$ cat src/rtl/mult_pkg.sv
// rtl/mult_pkg.sv - shared types and hazard match helper for the multiply issue controller
package mult_pkg;

  localparam int MULT_STAGES = 5;

  typedef struct packed {
    logic       valid;
    logic [4:0] rd;
  } mult_entry_t;

  // A source hazards on an entry only when it is read, the entry is live and rd is not x0
  function automatic logic rs_match(input logic used, input logic [4:0] rs, input mult_entry_t e);
    return used && e.valid && (e.rd != 5'd0) && (rs == e.rd);
  endfunction

endpackage

$ cat src/rtl/mult_shadow_pipe.sv
// rtl/mult_shadow_pipe.sv - 5-entry {valid, rd} shadow of the mult pipeline with inflight count
module mult_shadow_pipe
  import mult_pkg::*;
(
  input  logic                          clk,
  input  logic                          rst,
  input  logic                          clear,
  input  logic                          in_valid,
  input  logic [4:0]                    in_rd,
  output mult_entry_t [MULT_STAGES-1:0] entries,
  output logic [2:0]                    inflight
);

  logic [2:0] next_count;

  // Count the valid bits the shadow will hold after this edge (new entry plus survivors)
  always_comb begin
    next_count = {2'b00, in_valid};
    for (int k = 0; k < MULT_STAGES - 1; k++) begin
      next_count = next_count + {2'b00, entries[k].valid};
    end
  end

  // Shift entries toward stage 5; reset or flush empties every stage
  always_ff @(posedge clk) begin
    if (rst || clear) begin
      entries  <= '0;
      inflight <= 3'd0;
    end else begin
      entries  <= {entries[MULT_STAGES-2:0], in_valid, in_rd};
      inflight <= next_count;
    end
  end

endmodule

$ cat src/rtl/mult_issue_ctrl.sv
// rtl/mult_issue_ctrl.sv - decode-side hazard/stall, mult start/kill and writeback select
module mult_issue_ctrl
  import mult_pkg::mult_entry_t;
  import mult_pkg::rs_match;
#(
  parameter int ALU_WB_LAT  = 2,
  parameter int MULT_STAGES = 5
) (
  input  logic       clk_i,
  input  logic       rst_i,
  input  logic       kill_i,
  input  logic       dec_valid_i,
  input  logic       dec_is_mult_i,
  input  logic       dec_writes_rd_i,
  input  logic [4:0] dec_rd_i,
  input  logic [4:0] dec_rs1_i,
  input  logic [4:0] dec_rs2_i,
  input  logic       dec_rs1_used_i,
  input  logic       dec_rs2_used_i,
  output logic       issue_o,
  output logic       stall_o,
  output logic       mult_start_o,
  output logic       mult_kill_o,
  output logic       wb_sel_mult_o,
  output logic [4:0] wb_rd_o,
  output logic [2:0] inflight_o
);

  // A non-mult issued now writes back ALU_WB_LAT cycles later; the multiply that
  // reaches stage 5 at that moment currently sits in this entry (1-based).
  localparam int WB_IDX = MULT_STAGES - ALU_WB_LAT;

  mult_entry_t [MULT_STAGES-1:0] entries;
  logic                          raw;
  logic                          waw;
  logic                          wb_conf;
  logic                          alu_writer;
  logic                          go;

  mult_shadow_pipe u_shadow (
    .clk      (clk_i),
    .rst      (rst_i),
    .clear    (kill_i),
    .in_valid (mult_start_o),
    .in_rd    (dec_rd_i & {5{dec_writes_rd_i}}),
    .entries  (entries),
    .inflight (inflight_o)
  );

  assign alu_writer = !dec_is_mult_i && dec_writes_rd_i;

  // Match decode sources/destination against every live shadow entry
  always_comb begin
    raw = 1'b0;
    waw = 1'b0;
    for (int k = 0; k < MULT_STAGES; k++) begin
      raw = raw | rs_match(dec_rs1_used_i, dec_rs1_i, entries[k])
                | rs_match(dec_rs2_used_i, dec_rs2_i, entries[k]);
      waw = waw | (alu_writer && rs_match(1'b1, dec_rd_i, entries[k]));
    end
    wb_conf = alu_writer && entries[WB_IDX-1].valid && (entries[WB_IDX-1].rd != 5'd0);
  end

  // Issue/stall decisions and writeback select, all held inactive while in reset
  always_comb begin
    go            = !rst_i && dec_valid_i && !kill_i;
    stall_o       = go && (raw || waw || wb_conf);
    issue_o       = go && !stall_o;
    mult_start_o  = issue_o && dec_is_mult_i;
    mult_kill_o   = kill_i || rst_i;
    wb_sel_mult_o = !rst_i && entries[MULT_STAGES-1].valid && (entries[MULT_STAGES-1].rd != 5'd0);
    wb_rd_o       = wb_sel_mult_o ? entries[MULT_STAGES-1].rd : 5'd0;
  end

endmodule
$ cat config.mk
export PLATFORM = asap7
export DESIGN_NAME = mult_issue_ctrl
export DESIGN_NICKNAME = d
export VERILOG_FILES = /design/src/rtl/mult_pkg.sv /design/src/rtl/mult_shadow_pipe.sv /design/src/rtl/mult_issue_ctrl.sv
export SDC_FILE = /design/constraint.sdc
export NUM_CORES = 1
export LEC_CHECK = 0
export BUFFER_PORTS_ARGS = -buffer_cell BUFx2_ASAP7_75t_R
export CAP_MARGIN = 20
export CORE_MARGIN = 1
export CORE_UTILIZATION = 42
export CORNER = TC
export CTS_BUF_LIST = BUFx16f_ASAP7_75t_R
export DETAILED_ROUTE_END_ITERATION = 16
export SLEW_MARGIN = 20
export SYNTH_ARGS = -nofsm -noshare
export SYNTH_HDL_FRONTEND = slang
export SYNTH_SLANG_ARGS = --single-unit
$ cat constraint.sdc
# times in ps, capacitances in fF
create_clock -name clk_i -period 669 [get_ports clk_i]
set_input_delay 33.45 -clock clk_i [delete_from_list [all_inputs] [get_ports clk_i]]
set_output_delay 33.45 -clock clk_i [all_outputs]
set_load 0.5 [all_outputs]
==> flow_metrics.py, run 1 <==
metrics = {
    "power_and_ir_drop": {
        "p_int_w": 0.0001239,
        "power.switching_w": 0.00003363,
        "irDropWorstVdd_v": 0.001208,
        "swShare_pct": 21.35,
        "total_power_w": 0.0001575,
        "p_leak_nw": 30.50,
        "seq_power_share_pct": 38.6,
        "p_per_area_mw_per_mm2": 4257,
        "comb_power_share_pct": 13.3,
        "pwr-share-clk_pct": 48.1,
    },
    "layout": {
        "syn_to_final_growth_pct": 13.71,
        "fin_nets": 283,
        "n_antenna_cell": 0,
        "drive_gt1_share_pct": 46.72,
    },
    "route": {
        "dr_wl_m3_um": 305,
        "initialDrtViolationCount": 53,
        "drcViolationCount": 0,
        "route.m4.wl_um": 59,
        "ant_nets": 0,
        "via_per_inst": 6.570,
        "vias": 2122,
        "dr.pass1.iters": 3,
        "wl_m2_um": 268,
        "routed_wl_um": 651,
        "wl_per_cell_um": 2.015,
    },
    "sta": {
        "finalHoldViolCount": 0,
        "worst_clock_skew_ps": 2.032,
        "layout_min_cycle_time_ps": 528.9,
        "relSlewSlack_pct": 69.21,
        "worst_slew_pin_slew_ps": 98.53,
        "setup-tns-final_ps": 0,
        "clock.fmax_mhz": 1891,
        "rsz0062_at_grt": "no",
        "fin_crit_sh_pct": 79.06,
        "setup_viol": 0,
        "drv_slew": 0,
    },
    "setup_path": {
        "cp_data_required_time_ps": 703,
        "timing.reg2reg.setup_slack_ps": 140,
        "end_kind": "flip-flop",
        "worstPathArrival_ps": 563,
        "cp_max_fo": 5,
        "regToRegStartpoint": "u_shadow.entries[3]",
        "rr_worst_depth": 12,
        "startpoint_type": "flip-flop",
        "crit_type": "reg -> reg",
        "r2r_end": "u_shadow.inflight[1]",
    },
    "synth": {
        "ys_types": 27,
        "synthCells": 238,
        "syn_area_per_cell_um2": 0.1367,
        "ys_seq_area_share_pct": 29.57,
        "synth_seq_cells": 33,
        "ys_warn_count": 1,
        "synth.net_count": 262,
        "synth.cell_area_um2": 32.54,
    },
    "clock_network": {
        "cts_max_level": 2,
        "cts_buffers": 5,
        "clkSlewWorstSetupHoldPaths_ps": 9,
        "cts_setup_buffers": 0,
        "cts_tree": "built",
        "clk_path_buf_depth": 2,
        "cts.sinks": 33,
        "clk_latency_ps": 40,
        "cts_resized": 0,
        "cts_root_buffer": "BUFx16f",
        "postCtsHoldBufs": 0,
    },
    "placed_design": {
        "dp_hpwl_um": 503.7,
        "portBuffers": 35,
        "place_congestion": 0.5673,
    },
    "die": {
        "num_io_pins": 36,
        "dieArea_um2": 116.7,
        "die_h_um": 10.80,
        "rows": 32,
        "coreArea_um2": 75.58,
        "die_w_um": 10.80,
        "start_util_pct": 43.06,
    },
    "global_routing": {
        "track_usage_pct": 7.125,
        "grt_pass1_vias": 1971,
        "grt_pass1_wl_um": 982,
        "grt_start_max_net_pins": 26,
        "overflow": 0,
    },
    "min_path": {
        "hold_path_class": "in -> reg",
        "hold_path_end": "u_shadow.entries[2]",
        "hold_depth": 2,
        "hp-start": "dec_writes_rd_i",
    },
    "flow_run": {
        "maxCapViolCount": 0,
    },
    "outcome": {
        "outcome": "complete, no violations",
    },
}
flip-flops by register name (all words and copies together) (netlist names):
signal,cells
u_shadow.entries,30
u_shadow.inflight,3
how the worst max path moves through the flow:
stage	startpoint	end
floorplan	u_shadow.entries[3]	u_shadow.inflight[1]
global placement	u_shadow.entries[3]	u_shadow.inflight[1]
detailed placement	u_shadow.entries[3]	u_shadow.inflight[1]
CTS	u_shadow.entries[3]	u_shadow.inflight[1]
global route	u_shadow.entries[3]	u_shadow.inflight[1]
finish	u_shadow.entries[3]	u_shadow.inflight[1]
per-stage QoR:
| stage | setup slack [ps] | std cells | util [%] | cell area [um^2] | hold slack, ps |
|---|---|---|---|---|---|
| 2_1_floorplan | 170.0 | 238 | - | 32.54 | 35.30 |
| 3_3_place_gp | 153.4 | 316 | 46.70 | 35.30 | 61.09 |
| 3_5_place_dp | 144.7 | 316 | 46.70 | 35.30 | 61.24 |
| 4_1_cts | 142.3 | 323 | 48.96 | 37.00 | 17.92 |
| 5_1_grt | 129.3 | 323 | 48.96 | 37.00 | 19.00 |
| 6_report | 140.1 | 323 | 48.96 | 37.00 | 18.28 |
critical path, cell delays in order (launching register included):
cell	delay, ps
DFFHQNx1	68
XOR2x2	37
OA211x2	36
AO22x1	26
AO22x1	25
OR4x1	46
OR4x1	61
FAx1	81
INVx1	26
AO21x1	25
XNOR2x2	35
AO21x1	21
OA211x2	34
Yosys cell counts, drive strengths merged:
cell    instances  share of area (%)
DFFHQN         33                 30
OAI21           2               0.72
AO32            1               0.36
OA222           1               0.54
AND4           12                3.8
AND3           11                3.0
INV            13                1.7
NAND2           4                1.1
XOR2           52                 26
OAI22           1               0.45
OR2             2               0.54
BUF            22                5.4
OR3             2               0.54
XNOR2           8                3.9
OR5             1               0.36
AND5            6                2.2
OA211           4                1.4
NOR2           36                9.7
AOI22           3                1.3
AO22            2               0.81
OR4             5                1.6
AO21            4                1.1
OA21            6                1.9
AO222           1               0.54
AND2            5                1.3
FA              1               0.63
final cells by class:
class	count	area, um^2
Fill cell	398	38.58
Multi-Input combinational cell	170	20.60
Sequential cell	33	9.623
Timing Repair Buffer	36	2.639
Tap cell	64	1.866
Clock buffer	5	1.604
Inverter	13	0.5686
Clock inverter	2	0.1021
routing by layer:
| layer | GRT usage (%) | share of wire [%] |
|---|---|---|
| M7 | 0 | 0 |
| M6 | 0 | 0 |
| M5 | 2.370 | 2.8 |
| M4 | 2.389 | 9.1 |
| M3 | 13.64 | 47 |
| M2 | 16.39 | 41 |
logic make-up after synthesis:
logic type / Yosys count / share of synthesized area, %
XOR/XNOR: 60 / 29.57
adder cells (fa/ha/maj): 1 / 0.6272
AO/OA/AOI/OAI: 25 / 9.140
AND/OR/NAND/NOR: 84 / 23.97
flip-flops: 33 / 29.57
buffers and inverters: 35 / 7.124
power by group through the flow:
stage / sequential, W / clock (W) / combinational [W]
after floorplan: 0.0000618 / 0 / 0.0000171
after global placement: 0.0000620 / 0 / 0.0000208
after detailed placement: 0.0000620 / 0 / 0.0000209
after CTS: 0.0000608 / 0.0000767 / 0.0000209
after global routing: 0.0000608 / 0.0000782 / 0.0000217
final: 0.0000608 / 0.0000758 / 0.0000209
placed cells by master (no fill, tap or decap), types with 2 or more instances in the layout:
cell      instances
AND2x2            5
AND3x1           11
AND4x1           12
AND5x1            6
AO21x1            4
AO22x1            2
AOI22x1           3
BUFx16f           5
BUFx2            35
DFFHQNx1         33
INVx1            14
NAND2x1           4
NOR2x1           36
OA211x2           4
OA21x2            6
OAI21x1           2
OR2x2             2
OR3x1             2
OR4x1             5
XNOR2x2           8
XOR2x2           52
Note: power is estimated with default switching activity, not from simulation.
==> inputs of run 2 (changes only) <==
--- a/config.mk
+++ b/config.mk
@@ -12,6 +12,7 @@
 export CORNER = TC
 export CTS_BUF_LIST = BUFx16f_ASAP7_75t_R
 export DETAILED_ROUTE_END_ITERATION = 16
+export PLACE_DENSITY = 0.65
 export SLEW_MARGIN = 20
 export SYNTH_ARGS = -nofsm -noshare
 export SYNTH_HDL_FRONTEND = slang
==> constraint.sdc (replaced) <==
# times in ps, capacitances in fF
create_clock -name clk_i -period 420 [get_ports clk_i]
set_input_delay 21 -clock clk_i [delete_from_list [all_inputs] [get_ports clk_i]]
set_output_delay 21 -clock clk_i [all_outputs]
set_load 0.5 [all_outputs]
==> run 2 against run 1 <==
Net effect:
- the flow now finishes with violations (negative setup slack)
- register-to-register slack lost 180 ps
- sequential share of layout area shrank 3.1 points
- core utilization grew 6.6 points
- cell count grew 18%
- combinational power grew 80%
- via count grew 11%
- highest routed layer unchanged
==> flow_metrics.py, run 2 (synthesis results as in run 1) <==
metrics = {
    "placed_design": {
        "placed_area_um2": 40.08,
        "place_congestion": 0.5749,
        "portBuffers": 35,
        "dp_hpwl_um": 538.7,
    },
    "route": {
        "dr.pass1.iters": 4,
        "initialDrtViolationCount": 24,
        "vias": 2364,
        "routed_wl_um": 676,
        "ant_nets": 0,
        "via_per_inst": 6.221,
        "wl_per_cell_um": 1.779,
        "drcViolationCount": 0,
    },
    "clock_network": {
        "cts_buffers": 5,
        "cts_tree": "built",
        "clkSlewWorstSetupHoldPaths_ps": 10,
        "cts_resized": 0,
        "cts.sinks": 33,
        "cts_root_buffer": "BUFx16f",
        "cts_max_level": 2,
        "clk_path_buf_depth": 2,
        "clk_latency_ps": 40,
        "postCtsHoldBufs": 0,
    },
    "layout": {
        "n_antenna_cell": 0,
        "regMostFlops": "u_shadow.entries",
        "fin_nets": 339,
        "stdcell_area_um2": 41.99,
        "drive_gt1_share_pct": 55.70,
        "layout_common_cells": "56 x BUFx3, 52 x XOR2x2, 36 x NOR2x1",
        "largest_reg_flops": 30,
        "final_common_cell": "BUFx3",
        "fillers": 384,
        "syn_to_final_growth_pct": 29.03,
        "top_regs": "u_shadow.entries: 30 flops, u_shadow.inflight: 3 flops",
        "final_util_pct": 55.56,
    },
    "global_routing": {
        "grt_pass1_vias": 2199,
        "track_usage_pct": 7.397,
        "grt_start_max_net_pins": 26,
        "grt_pass1_wl_um": 1046,
        "overflow": 0,
    },
    "setup_path": {
        "regToRegStartpoint": "u_shadow.entries[3]",
        "cp_max_fo": 3,
        "cp_data_required_time_ps": 453,
        "critPathLaunch": "u_shadow.entries[3]",
        "worstPathArrival_ps": 494,
        "crit_type": "reg -> reg",
        "startpoint_type": "flip-flop",
        "end_kind": "flip-flop",
    },
    "die": {
        "dieArea_um2": 116.7,
        "die_h_um": 10.80,
        "rows": 32,
        "coreArea_um2": 75.58,
        "num_io_pins": 36,
        "die_w_um": 10.80,
        "start_util_pct": 43.06,
    },
    "sta": {
        "fin_crit_sh_pct": 109.7,
        "setup_ws_ps": -40.58,
        "relSlewSlack_pct": 69.98,
        "rsz0062_at_grt": "yes",
        "holdWs_ps": 5.930,
        "setup-tns-final_ps": -86.93,
        "finalHoldViolCount": 0,
        "drv_slew": 0,
        "worst_slew_pin_slew_ps": 96.06,
        "layout_min_cycle_time_ps": 460.6,
        "worst_clock_skew_ps": 1.964,
        "setup_viol": 3,
        "clock.fmax_mhz": 2171,
    },
    "power_and_ir_drop": {
        "swShare_pct": 21.95,
        "power.switching_w": 0.00005641,
        "p_leak_nw": 41.04,
        "p_per_area_mw_per_mm2": 6120,
        "irDropWorstVdd_v": 0.002005,
        "comb_power_share_pct": 14.6,
        "pwr-share-clk_pct": 47.9,
        "p_int_w": 0.0002005,
        "seq_power_share_pct": 37.5,
    },
    "outcome": {
        "violations": "negative setup slack",
        "outcome": "finished with violations",
    },
    "min_path": {
        "hold_path_class": "in -> reg",
        "hp-start": "dec_writes_rd_i",
    },
    "flow_run": {
        "maxCapViolCount": 0,
    },
}
[run 2: cell types whose count changed in the layout (fill, tap and decap cells not counted)]
cell	previous run	this run
INVx2	1	0
BUFx6f	0	1
BUFx3	1	56
INVx1	14	16
[run 2: final cells by class]
class	count	area [um^2]	share of cell area (%)
clock buffers	5	1.604	3.819
clock inverters	3	0.1312	0.3125
inverters	13	0.5686	1.354
multi-input cells	170	20.60	49.06
flip-flops and latches	33	9.623	22.92
well taps	64	1.866	4.444
repair buffers	92	7.596	18.09
[run 2: final timing paths]
check             cells after the start                   end  slack, ps
setup / recovery                     12  u_shadow.inflight[1]        -41
setup reg to reg                     12  u_shadow.inflight[1]        -41
hold reg to reg                       1  u_shadow.entries[17]         69
hold / removal                        2   u_shadow.entries[1]          6
[run 2: power by group through the flow]
stage	Clock [W]	Sequential, W	Combinational [W]
detailed placement	0	0.0000984	0.0000375
finish	0.000123	0.0000964	0.0000376
global route	0.000127	0.0000962	0.0000391
global placement	0	0.0000984	0.0000373
floorplan	0	0.0000984	0.0000273
CTS	0.000123	0.0000964	0.0000376
[run 2: what timing repair did]
action / CTS / global route
setup buffers: 1 / 1
cloned: 0 / 0
pin swaps: 1 / 0
setup endpoints to repair: 3 / 3
[run 2: worst max-delay path, cell delays in order (launching register included)]
cell	delay (ps)
DFFHQNx1	59
XOR2x2	31
OA211x2	36
AO22x1	26
AO22x1	25
OR4x1	38
OR4x1	45
FAx1	60
INVx1	20
AO21x1	22
XNOR2x2	35
AO21x1	22
OA211x2	34
[run 2: metal layers]
layer	routed length, um	vias to the layer above	GRT usage [%]
M3	344	119	15.74
M5	23	0	2.481
M2	248	1281	15.62
M7	0	-	0
M4	60	23	1.925
M1	-	941	-
M6	0	0	0
[run 2: per-stage QoR]
step	setup WS (ps)	power, W	std cells
after floorplan	-65.07	0.0001257	238
after global placement	-28.66	0.0001357	370
after detailed placement	-37.39	0.0001359	370
after CTS	-38.87	0.0002570	379
after global routing	-53.38	0.0002622	380
final	-40.58	0.0002570	380
==> inputs of run 3 (changes only) <==
--- a/config.mk
+++ b/config.mk
@@ -13,6 +13,7 @@
 export CTS_BUF_LIST = BUFx16f_ASAP7_75t_R
 export DETAILED_ROUTE_END_ITERATION = 16
 export PLACE_DENSITY = 0.65
+export SKIP_CTS_REPAIR_TIMING = 1
 export SLEW_MARGIN = 20
 export SYNTH_ARGS = -nofsm -noshare
 export SYNTH_HDL_FRONTEND = slang
==> run 3 against run 2 <==
Net effect:
- the run still ends with negative setup slack unresolved
- hold slack gained 0.18 ps
- highest routed layer unchanged
- non-clock buffer count did not move
- clock-buffer cell count is the same
- first-iteration DRC count increased by 8.3%
- worst setup slack improved by 2.7 ps
- core utilization unchanged
- cell area stayed put
- clock skew hardly changed
- register-to-register slack better by 3 ps
- sequential share of layout area is the same
==> flow_metrics.py, run 3 (synthesis results as in run 1) <==
metrics = {
    "layout": {
        "fin_nets": 339,
        "final_util_pct": 55.56,
        "drive_gt1_share_pct": 55.70,
        "top_regs": "u_shadow.entries: 30 flops, u_shadow.inflight: 3 flops",
        "regMostFlops": "u_shadow.entries",
        "largest_reg_flops": 30,
        "n_antenna_cell": 0,
        "syn_to_final_growth_pct": 29.03,
        "stdcell_area_um2": 41.99,
        "layout_common_cells": "56 x BUFx3, 52 x XOR2x2, 36 x NOR2x1",
        "final_common_cell": "BUFx3",
    },
    "route": {
        "initialDrtViolationCount": 26,
        "vias": 2357,
        "routed_wl_um": 677,
        "dr.pass1.iters": 2,
        "via_per_inst": 6.203,
        "wl_per_cell_um": 1.782,
        "drcViolationCount": 0,
        "ant_nets": 0,
    },
    "setup_path": {
        "cp_max_fo": 3,
        "cp_data_required_time_ps": 454,
        "end_kind": "flip-flop",
        "crit_type": "reg -> reg",
        "worstPathArrival_ps": 492,
        "rr_worst_depth": 12,
        "startpoint_type": "flip-flop",
    },
    "global_routing": {
        "overflow": 0,
        "grt_pass1_vias": 2196,
        "grt_pass1_wl_um": 1048,
        "track_usage_pct": 7.409,
        "grt_start_max_net_pins": 26,
    },
    "clock_network": {
        "cts_max_level": 2,
        "clk_latency_ps": 39,
        "clkSlewWorstSetupHoldPaths_ps": 10,
        "clk_path_buf_depth": 2,
        "cts_root_buffer": "BUFx16f",
        "cts_tree": "built",
        "cts_buffers": 5,
        "cts.sinks": 33,
    },
    "sta": {
        "drv_slew": 0,
        "relSlewSlack_pct": 70.04,
        "fin_crit_sh_pct": 109.0,
        "worst_slew_pin_slew_ps": 95.89,
        "clock.fmax_mhz": 2184,
        "layout_min_cycle_time_ps": 457.9,
        "setup_viol": 3,
        "rsz0062_at_grt": "yes",
        "setup_ws_ps": -37.92,
        "worst_clock_skew_ps": 1.931,
        "finalHoldViolCount": 0,
    },
    "placed_design": {
        "portBuffers": 35,
        "placed_area_um2": 40.08,
        "dp_hpwl_um": 538.7,
        "place_congestion": 0.5749,
    },
    "power_and_ir_drop": {
        "p_leak_nw": 41.04,
        "p_per_area_mw_per_mm2": 6118,
        "irDropWorstVdd_v": 0.002005,
    },
    "die": {
        "rows": 32,
        "num_io_pins": 36,
        "coreArea_um2": 75.58,
        "dieArea_um2": 116.7,
        "start_util_pct": 43.06,
        "die_w_um": 10.80,
        "die_h_um": 10.80,
    },
    "min_path": {
        "hold_path_class": "in -> reg",
        "hold_depth": 2,
    },
    "outcome": {
        "outcome": "finished with violations",
        "violations": "negative setup slack",
    },
    "flow_run": {
        "maxCapViolCount": 0,
    },
}
## run 3: cell counts in the layout (fill, tap and decap cells not counted)
Identical to the previous run, type by type.
## run 3: path summary, 6_finish.rpt
check	start	end	slack [ps]
setup / recovery	u_shadow.entries[3]	u_shadow.inflight[1]	-38
hold / removal	dec_writes_rd_i	u_shadow.entries[1]	6
setup reg to reg	u_shadow.entries[3]	u_shadow.inflight[1]	-38
hold reg to reg	u_shadow.entries[11]	u_shadow.entries[17]	69
## run 3: final cells by class
type / count / area [um^2]
flip-flops and latches: 33 / 9.623
inverters: 13 / 0.5686
clock buffers: 5 / 1.604
fillers: 385 / 33.59
well taps: 64 / 1.866
multi-input cells: 170 / 20.60
clock inverters: 3 / 0.1312
repair buffers: 92 / 7.596
## run 3: metal layers
metal	up-vias	global-route usage [%]	wire length, um
M7	-	0	0
M4	23	1.925	58
M2	1267	15.69	251
M6	0	0	0
M3	126	15.74	344
M1	941	-	-
M5	0	2.481	23
## run 3: worst max-delay path, stage by stage (launching register included)
cell and delay, ps:
DFFHQNx1 59, XOR2x2 31, OA211x2 36, AO22x1 25
AO22x1 25, OR4x1 37, OR4x1 45, FAx1 59
INVx1 20, AO21x1 22, XNOR2x2 35, AO21x1 21
OA211x2 34
## run 3: stage by stage
step	total power, W	setup slack (ps)	hold slack (ps)	TNS (ps)	instances
2_1_floorplan	0.0001257	-65.07	22.85	-137.9	238
3_3_place_gp	0.0001357	-28.66	48.64	-68.20	370
3_5_place_dp	0.0001359	-37.39	48.79	-91.13	370
4_1_cts	0.0002569	-40.10	5.082	-87.36	378
5_1_grt	0.0002621	-51.84	5.951	-119.4	380
6_report	0.0002569	-37.92	6.112	-83.14	380
## run 3: where the power goes
| part | total [W] | switching [W] | internal [W] |
|---|---|---|---|
| clock | 0.000123 | 0.0000397 | 0.0000832 |
| sequential | 0.0000963 | 0.00000104 | 0.0000953 |
| combinational | 0.0000376 | 0.0000156 | 0.0000220 |
| total | 0.000257 | 0.0000564 | 0.000201 |
